File: config.mk
export PLATFORM = asap7
export DESIGN_NAME = dma_priority_encoder
export DESIGN_NICKNAME = d
export VERILOG_FILES = /design/src/rtl/dma_priority_encoder.sv
export SDC_FILE = /design/constraint.sdc
export NUM_CORES = 1
export LEC_CHECK = 0
export CORE_ASPECT_RATIO = 0.7
export CORE_MARGIN = 1.5
export CORE_UTILIZATION = 53
export CORNER = WC
export DETAILED_ROUTE_END_ITERATION = 16
export DONT_BUFFER_PORTS = 1
export HOLD_SLACK_MARGIN = 2.0
export PLACE_DENSITY_LB_ADDON = 0.05
export SYNTH_ARGS = -nofsm -noshare
export SYNTH_HDL_FRONTEND = slang
export SYNTH_SLANG_ARGS = --single-unit
File: constraint.sdc
# times in ps, capacitances in fF
create_clock -name clk -period 800 [get_ports clk]
set_input_delay 40 -clock clk [delete_from_list [all_inputs] [get_ports clk]]
set_output_delay 40 -clock clk [all_outputs]
set_load 3 [all_outputs]
File: src/rtl/dma_priority_encoder.sv
// dma_priority_encoder
// --------------------
// Request-resolution block of an 8237A-style DMA controller. It qualifies the
// raw DREQ pins against the mask, software-request and command bits, and picks
// one channel by fixed or rotating priority. The winner is handed to the
// timing control logic as ValidReqID/ReqID and held for the whole service.
// This block also drives the DACK handshake and moves the rotation pointer
// when a service completes.
//
// Ports:
//   clk          system clock, all state on the rising edge
//   reset        asynchronous active-high reset
//   MasterClear  synchronous clear, same effect as reset
//   DREQ[3:0]    raw channel request pins (polarity per CmdDreqLow)
//   MaskBits     1 = channel masked (software requests ignore the mask)
//   SwReq        software request bits
//   CmdDisable   controller disable
//   CmdRotPri    1 = rotating priority, 0 = fixed (channel 0 highest)
//   CmdDreqLow   1 = DREQ pins are active low
//   CmdDackHigh  1 = DACK pins are active high
//   HLDA         hold acknowledge from the CPU
//   SvcDone      one-cycle pulse: service of the current channel ended
//   ValidReqID   a granted request is pending or being serviced
//   ReqID[1:0]   granted channel (meaningful only while ValidReqID=1)
//   DACK[3:0]    channel acknowledge, polarity per CmdDackHigh
//   SwReqClr     one-cycle pulse clearing the serviced channel's SwReq bit

module dma_priority_encoder (
  input  logic       clk,
  input  logic       reset,
  input  logic       MasterClear,
  input  logic [3:0] DREQ,
  input  logic [3:0] MaskBits,
  input  logic [3:0] SwReq,
  input  logic       CmdDisable,
  input  logic       CmdRotPri,
  input  logic       CmdDreqLow,
  input  logic       CmdDackHigh,
  input  logic       HLDA,
  input  logic       SvcDone,
  output logic       ValidReqID,
  output logic [1:0] ReqID,
  output logic [3:0] DACK,
  output logic [3:0] SwReqClr
);

  localparam logic [1:0] IDLE    = 2'd0;
  localparam logic [1:0] REQ     = 2'd1;
  localparam logic [1:0] ACTIVE  = 2'd2;
  localparam logic [1:0] RELEASE = 2'd3;

  logic [1:0] stateReg;
  logic [3:0] sreqReg;
  logic [1:0] lpReg;
  logic [3:0] ackReg;
  logic       validReg;
  logic [1:0] reqIdReg;
  logic [3:0] swReqClrReg;

  logic [3:0] eff;
  logic [1:0] winner;
  logic [1:0] prioBase;
  logic [1:0] cand;

  // Effective request per channel. Software requests bypass the mask but
  // not the controller disable.
  generate
    for (genvar gi = 0; gi < 4; gi++) begin : gEff
      assign eff[gi] = (((sreqReg[gi] ^ CmdDreqLow) & ~MaskBits[gi]) | SwReq[gi])
                       & ~CmdDisable;
    end
  endgenerate

  // Priority search. Candidates are walked from lowest to highest priority
  // so the last hit (highest priority) wins. In rotating mode the channel
  // just after the last-serviced one (LP+1) is highest; in fixed mode the
  // base is channel 0. The 2-bit add wraps naturally modulo 4.
  always_comb begin
    winner   = 2'd0;
    cand     = 2'd0;
    prioBase = CmdRotPri ? (lpReg + 2'd1) : 2'd0;
    for (int k = 3; k >= 0; k--) begin
      cand = prioBase + 2'(k);
      if (eff[cand]) begin
        winner = cand;
      end
    end
  end

  always_ff @(posedge clk or posedge reset) begin
    if (reset) begin
      stateReg    <= IDLE;
      sreqReg     <= 4'b0000;
      lpReg       <= 2'd3;
      ackReg      <= 4'b0000;
      validReg    <= 1'b0;
      reqIdReg    <= 2'd0;
      swReqClrReg <= 4'b0000;
    end else if (MasterClear) begin
      stateReg    <= IDLE;
      sreqReg     <= 4'b0000;
      lpReg       <= 2'd3;
      ackReg      <= 4'b0000;
      validReg    <= 1'b0;
      reqIdReg    <= 2'd0;
      swReqClrReg <= 4'b0000;
    end else begin
      sreqReg     <= DREQ;
      swReqClrReg <= 4'b0000;
      case (stateReg)
        IDLE: begin
          if (eff != 4'b0000) begin
            reqIdReg <= winner;
            validReg <= 1'b1;
            stateReg <= REQ;
          end
        end
        REQ: begin
          // The grant is frozen here; a newly arriving higher-priority
          // request cannot preempt it, only a withdrawal can cancel it.
          if (HLDA) begin
            ackReg   <= 4'b0001 << reqIdReg;
            stateReg <= ACTIVE;
          end else if (!eff[reqIdReg]) begin
            validReg <= 1'b0;
            stateReg <= IDLE;
          end
        end
        ACTIVE: begin
          // SvcDone takes precedence over a simultaneous HLDA drop, so a
          // completed service always rotates and clears its SwReq bit.
          if (SvcDone) begin
            ackReg               <= 4'b0000;
            validReg             <= 1'b0;
            swReqClrReg[reqIdReg] <= 1'b1;
            if (CmdRotPri) begin
              lpReg <= reqIdReg;
            end
            stateReg <= RELEASE;
          end else if (!HLDA) begin
            ackReg   <= 4'b0000;
            validReg <= 1'b0;
            stateReg <= RELEASE;
          end
        end
        RELEASE: begin
          // One dead cycle so ValidReqID is low between back-to-back services.
          stateReg <= IDLE;
        end
        default: begin
          stateReg <= IDLE;
        end
      endcase
    end
  end

  assign ValidReqID = validReg;
  assign ReqID      = reqIdReg;
  assign DACK       = CmdDackHigh ? ackReg : ~ackReg;
  assign SwReqClr   = swReqClrReg;

endmodule

# Word level (Yosys, flattened, before mapping)
# Index checks and enable logic that the tools add are counted.
dict set report word_totals {
  word_cells 112
  output_inout_bits 11
  in_bits 21
  reg_bits 19
}
dict set report op_classes {
  n_reduce_logical 15
  add_sub_neg 4
  eq_ne 9
  n_lt_le_gt_ge 6
  mux 48
  n_bitwise 22
  shifts 1
}
# cell count
set op_table {}
lappend op_table {{$mux 2} 18}
lappend op_table {{$mux 4} 9}
lappend op_table {{$lt 2x3->1 const B} 5}
lappend op_table {{$mux 1} 12}
lappend op_table {{$ne 3x3->1 const B} 4}
lappend op_table {{$bmux 1 s2} 5}
lappend op_table {{$reduce_bool 2->1} 5}
lappend op_table {{$reduce_and 3->1} 3}
lappend op_table {{$and 1x1->1} 8}
lappend op_table {{$ne 4x4->1 const B} 2}
lappend op_table {{$pmux 2 s4} 1}
lappend op_table {{$pmux 4 s2} 1}
lappend op_table {{$reduce_bool 4->1} 2}
lappend op_table {{$not 1->1} 5}
lappend op_table {{$reduce_and 5->1} 1}
lappend op_table {{$add 2x1->2 const B} 2}
lappend op_table {{$add 2x2->2 const B} 2}
lappend op_table {{$eq 2x2->1 const B} 2}
lappend op_table {{$not 4->4} 1}
lappend op_table {{$or 1x1->1} 4}
lappend op_table {{$shl 1x2->4 const A} 1}
lappend op_table {{$xor 1x1->1} 4}
lappend op_table {{$pmux 1 s3} 1}
lappend op_table {{$reduce_bool 3->1} 1}
lappend op_table {{other kinds (6)} 6}

# Logic depth before layout (Yosys ltp)
# Gate-level depths: netlist (run 1).
dict set report depth {
  word_depth 13
  ltp_mapped 9
  ltp_nobuf 7
}

# Worst setup path after synthesis (run 1)
# OpenSTA, ideal clock, no wires.
dict set report synth_timing {
  kind {reg2reg}
  startpoint {register lpReg[0]}
  endpoint {register reqIdReg[1] (netlist: ReqID[1])}
  setup_time_ps 34.7
  arrival_ps 384.2
  required_time_ps 765.3
  setup_slack_ps 381.2
  path_buffers 1
  synth_period_minus_slack_ps 418.8
  stages_incl_launch_ff 9
  path_cell_list {DFFASRHQNx1 > BUFx3 > NAND2x1 > AO21x1 > AOI211x1 > OAI22x1 > OR3x1 > AND5x1 > AO21x2}
}
dict set report synth_between {
  elab_chain_cells 12
}
# item line_no
set synth_lines {}
lappend synth_lines {{from (decl)} 54} ;# logic [1:0] lpReg;
lappend synth_lines {{from (signal assigned)} 137} ;# lpReg <= reqIdReg;
lappend synth_lines {{$add 2x1->2 *} 81} ;# prioBase = CmdRotPri ? (lpReg + 2'd1) : 2'd0;
lappend synth_lines {{$mux 2 *} 81}
lappend synth_lines {{$add 2x2->2} 83} ;# cand = prioBase + 2'(k);
lappend synth_lines {{$bmux 1 s2} 84} ;# if (eff[cand]) begin
lappend synth_lines {{$mux 1 (not written as such)} 84}
lappend synth_lines {{$mux 2 (3 in series)} 84}
lappend synth_lines {{$mux 2 *} 84}
lappend synth_lines {{$mux 2 *} 112} ;# if (eff != 4'b0000) begin
lappend synth_lines {{$mux 2 *} 110} ;# case (stateReg)
lappend synth_lines {{$mux 2 *} 99} ;# end else if (MasterClear) begin
lappend synth_lines {{to (signal assigned)} 113} ;# reqIdReg <= winner;
lappend synth_lines {{to (decl)} 57} ;# logic [1:0] reqIdReg;
# Every way passes the cells marked *; elsewhere a longest branch is shown, timed or not. The select of a mux whose other input is x is not followed.
# A chain may end at the register's enable or synchronous reset.

# Worst setup path after layout (run 1)
# Same ends and word-level chain as after synthesis.

==> flow_summary.ini, run 1 <==
[critical_path]
path_cells = NAND2x1 -> AO21x1 -> AOI211x1 -> OAI22x1 -> OR3x1 -> AND5x1 -> AO21x2
cp.required_ps = 841
criticalPathCategory = reg -> reg
slowest_stage = DFFASRHQNx1
critPathLaunchType = flip-flop
worst_ep_arrival_time_ps = 521
cp_max_fo = 8
max_stage_delay_ps = 143
r2r_slack_ps = 320
crit_path_end_kind = flip-flop

[yosys]
ys_types = 40
yosys.area.top_type_share = 0.3484
ys_async_sr_fraction = 1.000
ys_seq_area_frac = 0.3484
yosys_warnings = 1
synth.area.top_cells = DFFASRHQNx1, OAI21x1, AND2x2
syn_area_per_cell_um2 = 0.1369
synthFlopType = DFFASRHQNx1
ys_ff_latch = 19
syn_area_um2 = 20.67
syn_inst = 151
yosysTopAreaCell = DFFASRHQNx1

[timing]
worstMarginPinSlew_ps = 262.1
finalHoldViolations = 1
fin_crit_ps = 480.1
final-max-slew-violation-count = 0
hold-worst-slack_ps = -0.04405
fin_tns_setup_ps = 0
post-route-period-util = 0.6002
clock_skew_ps = 10.38
setup_viol = 0
fmax_ghz = 2.083
slew_headroom = 0.1808
rsz0062_at_grt = false

[die]
die_w_um = 10.47
coreArea_um2 = 36.22
ios = 32
dieArea_um2 = 86.09
rows = 18
initial_utilization = 0.5708
chipHeight_um = 8.226

[cells_and_area]
final_cell_mix = DFFASRHQNx1, TIEHIx1, INVx1
multi_input_area_um2 = 11.53
fillerInstances = 236
layoutNonFillerInstCount = 212
nNetsFinal = 198
areaGrowthSynthToFinish_pct = 9.946
layout-drive-gt1-share = 0.2841
n_antenna_cell = 0
register_area_um2 = 7.203

[global_route]
grt-ovfl-total = 0
grt_pass1_wl_um = 662
grt_start_max_net_pins = 20
grt_pass1_vias = 1400
grt_use_total = 0.05923

[drt]
dr_total_vias = 1473
wl_um = 400
route.m3.wl_um = 167
routedWlPerCell_um = 1.887
ant_nets = 0
drt_iter0_drc = 71
via_per_inst = 6.948
drtPass1Iterations = 4
wl_m4_um = 54
drc = 0
m2_length_um = 150

[placement]
hpwl_um = 316.4
io_buffers = 0
gp_congestion = 0.5642
place_inst = 197

[clock_network]
root_buffer = BUFx2
cts_buffers = 3
h-tree-depth = 1
cts_sinks = 19
postCtsSetupBuffers = 0
clk_path_buf_depth = 2
cts_resized = 0
clk_latency_ps = 71
clk_pin_slew_ps = 56
cts_tree = built

[power]
p_per_area_nw_per_um2 = 2090
max-vdd-ir-drop_mv = 0.6788
leakagePower_nw = 218.1
total_power_uw = 47.52

[min_path]
hold_path.class = in -> async

[run_status]
status = complete, but fails checks
violations = negative hold slack

[flow_run]
drv_cap = 0
report_power, final:
group	internal, mW	total, mW	switching (mW)	leakage, nW
Clock	0.00711	0.0140	0.00685	7.07
Combinational	0.00653	0.0155	0.00875	171
Sequential	0.0162	0.0181	0.00185	40.0
repair_timing:
action | in CTS | in global routing
hold endpoints to repair | 19 | 0
endpoints found under the setup margin | 0 | 0
hold buffers | 11 | 0
state kept, by name, indices dropped and copies added, names as in the netlist:
name / flops
lpReg: 2
stateReg: 2
ackReg: 4
ReqID: 2
SwReqClr: 4
sreqReg: 4
ValidReqID: 1
layer usage:
metal  track usage  vias up  part of all wire
M5         0.02457        0             0.070
M2          0.1386      772              0.38
M1               -      553                 -
M3          0.1027      126              0.42
M7               0        -                 0
M6               0        0                 0
M4         0.02695       22              0.14
final timing paths:
path                            start          to  cells after the start
max                          lpReg[0]    ReqID[1]                      7
min                             reset  sreqReg[2]                      1
max reg2reg                  lpReg[0]    ReqID[1]                      7
min reg2reg                ValidReqID  ValidReqID                      1
max in group asynchronous       reset    lpReg[0]                      1
min in group clk              SvcDone    lpReg[0]                      4
stage by stage:
step | worst slack (ps) | utilization | instance area, µm²
final | 319.9 | 0.6276 | 22.73
after global routing | 308.8 | 0.6276 | 22.73
after CTS | 324.8 | 0.6276 | 22.73
after detailed placement | 336.9 | 0.5938 | 21.51
after global placement | 338.6 | 0.5938 | 21.51
after floorplan | 381.2 | - | 21.46
cell usage after synthesis, types with 2 or more instances:
cell / number
AND2x2: 10
AND3x1: 10
AND4x1: 2
AO21x1: 7
AOI21x1: 2
AOI22x1: 2
BUFx3: 3
BUFx6f: 2
DFFASRHQNx1: 19
INVx1: 15
NAND2x1: 6
NOR2x1: 6
NOR2x2: 2
OA211x2: 4
OA21x2: 6
OAI21x1: 10
OR3x1: 8
OR4x1: 4
OR5x1: 6
XNOR2x1: 2
XOR2x1: 2
XOR2x2: 5
cell families after synthesis:
family,count (synthesis),share of synthesized area
AOI/OAI and AO/OA,37,0.2080
other,1,0.002116
buffers and inverters,26,0.09168
and+or+nand+nor,59,0.2772
DFF,19,0.3484
xor gates and xnor gates,9,0.07264
critical path: cells and delay by family, from the launching register on:
kind / cells / cell delay, ps
AOI/OAI and AO/OA: 4 / 154
and+or+nand+nor: 3 / 151
DFF: 1 / 143
layout make-up:
type	count	share of cell area
sequential	19	0.3169
tie	19	0.03656
multi-input combinational	105	0.5074
clock buffer	4	0.01860
timing repair buffer	11	0.03528
inverter	18	0.03913
tap	36	0.04618
No activity file was read; power rests on OpenSTA's default activity.
==> inputs of run 2 (changes only) <==
==> constraint.sdc (replaced) <==
# times in ps, capacitances in fF
create_clock -name clk -period 410 [get_ports clk]
set_input_delay 20.5 -clock clk [delete_from_list [all_inputs] [get_ports clk]]
set_output_delay 20.5 -clock clk [all_outputs]
set_load 3 [all_outputs]
==> run 2 against run 1 <==
Compared with the run above:
- the flow finishes with violations (negative setup slack)
- flip-flop and latch count unchanged
- core utilization up 7.4 points
- design area up 12%
- register-to-register slack worse by 350 ps
- hold slack better by 6.5 ps
- worst setup slack worse by 350 ps
- total power up 110%
- fmax up 9.7%
- combinational power up 140%
- clock power up 94%
- first-iteration DRC count down 11%
- wire length up 12%
==> flow_summary.ini, run 2 (same netlist as run 1, synthesis figures left out) <==
[run_status]
status = complete, but fails checks
violations = negative setup slack

[cells_and_area]
layout-drive-gt1-share = 0.4048
multi_input_area_um2 = 11.59
layout_commonest_cell = BUFx2
nNetsFinal = 232
register_area_um2 = 7.203
final_cell_mix = BUFx2, DFFASRHQNx1, TIEHIx1
areaGrowthSynthToFinish_pct = 22.85
finish.utilization = 0.7013
n_antenna_cell = 0
finish.instance_area_um2 = 25.40
fillerInstances = 203

[critical_path]
rr_startpoint = lpReg[0]
crit_path_end_kind = flip-flop
cp_max_fo = 5
slowest_stage = DFFASRHQNx1
max_stage_delay_ps = 132
cpLargestDelayFamily = simple AND/OR/NAND/NOR gates
cp.required_ps = 451
criticalPathCategory = reg -> reg
worst_ep_arrival_time_ps = 479
rr_worst_depth = 7
critPathLaunchType = flip-flop
path_cells = NAND2x1 -> AO21x1 -> AOI211x1 -> OAI22x1 -> OR3x1 -> AND5x1 -> AO21x2
path_buf_inv = 0
r2r_slack_ps = -28
timing.rr.end = ReqID[1]

[clock_network]
cts_tree = built
cts_buffers = 3
h-tree-depth = 1
clk_path_buf_depth = 2
clk_latency_ps = 70
cts_sinks = 19
clk_pin_slew_ps = 55
root_buffer = BUFx2

[timing]
worstMarginPinSlew_ps = 260.7
setup_viol = 3
post-route-period-util = 1.068
slew_headroom = 0.1852
final-max-slew-violation-count = 0
fmax_ghz = 2.284
finalHoldViolations = 0
worst_slack_ps = -27.77
fin_crit_ps = 437.8
rsz0062_at_grt = true
clock_skew_ps = 8.783

[drt]
m2_length_um = 149
route.m3.wl_um = 208
ant_nets = 0
drc = 0
routedWlPerCell_um = 1.813
drt_iter0_drc = 63
wl_um = 446
via_per_inst = 6.707
dr_total_vias = 1650
drtPass1Iterations = 3
wl_m4_um = 58

[placement]
io_buffers = 0
hpwl_um = 332.8
place_area_um2 = 22.70
gp_congestion = 0.5652

[die]
dieArea_um2 = 86.09
coreArea_um2 = 36.22
ios = 32
initial_utilization = 0.5708
chipHeight_um = 8.226
rows = 18
die_w_um = 10.47

[global_route]
grt_pass1_wl_um = 733
grt_start_max_net_pins = 20
grt-ovfl-total = 0
grt_pass1_vias = 1612
grt_use_total = 0.06508

[power]
leakagePower_nw = 272.2
max-vdd-ir-drop_mv = 1.693
total_power_uw = 98.53
p_per_area_nw_per_um2 = 3879

[min_path]
min_to = stateReg[0]
whs_path_depth = 3
hold_path.class = in -> reg
min_from = HLDA

[flow_run]
drv_cap = 0
run 2: stage by stage:
stage / instances / setup TNS [ps] / setup slack, ps / hold slack [ps]
after floorplan: 169 / -6.529 / -6.529 / 27.95
after detailed placement: 212 / -32.58 / -20.33 / 28.19
final: 246 / -58.04 / -27.77 / 6.488
after CTS: 244 / -46.93 / -21.29 / 2.233
after global placement: 212 / -12.97 / -9.221 / 28.11
after global routing: 246 / -93.33 / -39.46 / 3.781
run 2: power by group:
part / total (mW) / switching (mW) / internal (mW) / leakage (nW)
clock network: 0.0272 / 0.0134 / 0.0139 / 7.07
logic: 0.0375 / 0.0203 / 0.0170 / 225
registers: 0.0338 / 0.00210 / 0.0316 / 40.0
total: 0.0985 / 0.0357 / 0.0625 / 272
run 2: routing by layer:
layer | up-vias | global-route usage | part of all wire
M2 | 864 | 0.1324 | 0.33
M7 | - | 0 | 0
M4 | 28 | 0.02974 | 0.13
M3 | 134 | 0.1312 | 0.47
M6 | 0 | 0 | 0
M1 | 624 | - | -
M5 | 0 | 0.02555 | 0.065
run 2: worst max-delay path by stage:
stage,startpoint,to,cells past startpoint
after global routing,lpReg[0],ReqID[0],8
after global placement,lpReg[0],ReqID[1],7
after CTS,lpReg[0],ReqID[0],8
after detailed placement,lpReg[0],ReqID[1],7
final,lpReg[0],ReqID[1],7
after floorplan,lpReg[0],ReqID[1],8
run 2: what timing repair did:
action | CTS | global route
setup buffers | 2 | 2
hold endpoints to repair | 36 | 0
pin swaps | 9 | 8
resized for setup | 1 | 1
hold buffers | 26 | 0
endpoints found under the setup margin | 3 | 4
run 2: worst register-to-register path: stages, from the launching register on:
cell and delay (ps):
DFFASRHQNx1 132, NAND2x1 47, AO21x1 36, AOI211x1 44
OAI22x1 32, OR3x1 32, AND5x1 61, AO21x2 26
run 2: final cells by class:
cell class                 count  share of cell area
timing repair buffer          45              0.1338
sequential                    19              0.2836
tap                           36             0.04133
inverter                      18             0.03559
tie                           19             0.03272
multi-input combinational    105              0.4564
clock buffer                   4             0.01665
==> inputs of run 3 (changes only) <==
--- a/config.mk
+++ b/config.mk
@@ -5,7 +5,7 @@
 export SDC_FILE = /design/constraint.sdc
 export NUM_CORES = 1
 export LEC_CHECK = 0
-export CORE_ASPECT_RATIO = 0.7
+export CORE_ASPECT_RATIO = 1.2
 export CORE_MARGIN = 1.5
 export CORE_UTILIZATION = 53
 export CORNER = WC
==> run 3 against run 2 <==
Compared with the run above:
- the run still ends with negative setup slack unresolved
- critical path depth unchanged
- clock skew decreased by 3.4 ps
- fmax increased by 1.6%
- clock power decreased by 23%
- first-iteration DRC count decreased by 83%
- flip-flop and latch count unchanged
- via count increased by 2.5%
==> flow_summary.ini, run 3 (same netlist as run 1, synthesis figures left out) <==
[run_status]
status = complete, but fails checks
violations = negative setup slack

[critical_path]
max_stage_delay_ps = 124
path_buf_inv = 0
crit_path_end_kind = flip-flop
slowest_stage = DFFASRHQNx1
cpLargestDelayFamily = compound AO/OA/AOI/OAI gates
worst_ep_arrival_time_ps = 479
critPathLaunchType = flip-flop
cp_max_fo = 4
cp.required_ps = 458
criticalPathCategory = reg -> reg
path_cells = NAND2x1 -> AO21x1 -> AOI211x1 -> OAI22x1 -> OR3x1 -> AND5x1 -> AO21x2

[drt]
drt_iter0_drc = 11
route.m3.wl_um = 259
drtPass1Iterations = 2
wl_um = 481
m2_length_um = 146
wl_m4_um = 56
drc = 0
routedWlPerCell_um = 1.822
via_per_inst = 6.409
dr_total_vias = 1692
ant_nets = 0

[timing]
clock_skew_ps = 5.345
finalHoldViolations = 0
worstMarginPinSlew_ps = 262.9
post-route-period-util = 1.050
final-max-slew-violation-count = 0
slew_headroom = 0.1784
fmax_ghz = 2.322
worst_slack_ps = -20.68
fin_crit_ps = 430.7
rsz0062_at_grt = true
setup_viol = 4

[power]
leakagePower_nw = 277.3
power_switching_uw = 35.57
p_int_uw = 56.70
comb_power_share = 0.402
p_per_area_nw_per_um2 = 3554
max-vdd-ir-drop_mv = 2.133
seqPwrFrac = 0.372
sw_frac_of_total = 0.3843
p_clk_frac = 0.226

[clock_network]
root_buffer = BUFx2
clk_latency_ps = 68
cts_tree = built
cts_sinks = 19
h-tree-depth = 1
clk_path_buf_depth = 2
cts_buffers = 3
clk_pin_slew_ps = 51

[placement]
hpwl_um = 352.6
dp_slack_ps = -22.18
io_buffers = 0
gp_congestion = 0.5225
place_area_um2 = 22.91

[die]
initial_utilization = 0.5627
chipHeight_um = 9.841
coreArea_um2 = 36.74
ios = 32
rows = 24
dieArea_um2 = 85.63
die_w_um = 8.701

[min_path]
hold_path.class = in -> reg

[cells_and_area]
layout-drive-gt1-share = 0.4213
layout_commonest_cell = BUFx2
nNetsFinal = 238
finish.instance_area_um2 = 26.04
areaGrowthSynthToFinish_pct = 25.95
final_cell_mix = BUFx2, DFFASRHQNx1, TIEHIx1
n_antenna_cell = 0
fillerInstances = 223

[global_route]
grt_pass1_vias = 1638
grt_use_total = 0.06825
grt-ovfl-total = 0
grt_start_max_net_pins = 20
grt_pass1_wl_um = 771

[flow_run]
drv_cap = 0
run 3: cell count changes in the layout (fill, tap and decap cells not counted):
cell / previous run / this run
BUFx6f: 1 / 0
AND2x4: 2 / 3
BUFx10: 1 / 0
BUFx2: 44 / 52
AND2x2: 9 / 8
run 3: worst paths after layout:
kind,start,endpoint,slack (ps),depth (start not counted)
worst min register to register,ValidReqID,ValidReqID,80,1
worst max register to register,lpReg[0],ReqID[1],-21,7
min in group asynchronous,reset,sreqReg[3],12,2
max in group asynchronous,reset,lpReg[1],288,2
worst min-delay path,MasterClear,ackReg[1],6,4
worst max-delay path,lpReg[0],ReqID[1],-21,7
run 3: layout make-up:
type / count / area (µm²) / area share
clock buffer: 4 / 0.2916 / 0.01120
inverter: 18 / 0.9040 / 0.03471
multi-input combinational: 105 / 11.65 / 0.4474
sequential: 19 / 7.203 / 0.2766
tap: 48 / 1.400 / 0.05375
tie: 19 / 0.8311 / 0.03191
timing repair buffer: 51 / 3.762 / 0.1445
run 3: per-stage QoR:
step	utilization	setup TNS, ps	hold slack (ps)	cells	total power [mW]
3_5_place_dp	0.6234	-51.16	28.27	223	0.06687
6_report	0.7087	-55.75	6.111	264	0.09255
2_1_floorplan	-	-6.529	27.95	169	0.06513
4_1_cts	0.7048	-38.58	3.188	263	0.09193
3_3_place_gp	0.6234	-30.71	28.05	223	0.06644
5_1_grt	0.7087	-94.41	5.016	264	0.09562
run 3: power by group through the flow:
stage          sequential (mW)  clock, mW  combinational [mW]
2_1_floorplan           0.0343          0              0.0308
3_3_place_gp            0.0352          0              0.0312
3_5_place_dp            0.0353          0              0.0316
4_1_cts                 0.0344     0.0212              0.0364
5_1_grt                 0.0346     0.0221              0.0389
6_report                0.0344     0.0209              0.0372
run 3: worst min-delay path, stage by stage:
cell and delay (ps):
OR5x1 23, BUFx2 25, OAI21x1 10, BUFx2 26
run 3: what timing repair did:
item                                    CTS  global route
setup buffers                             3             1
gates resized for setup                   2             2
hold endpoints to repair                 36             0
endpoints found under the setup margin    3             5
pin swaps                                 9             3
hold buffers                             33             0
run 3: per-layer routing:
| metal | track usage | share of wire |
|---|---|---|
| M5 | 0.02227 | 0.037 |
| M7 | 0 | 0 |
| M3 | 0.1514 | 0.54 |
| M4 | 0.02680 | 0.12 |
| M2 | 0.1277 | 0.30 |
| M6 | 0 | 0 |
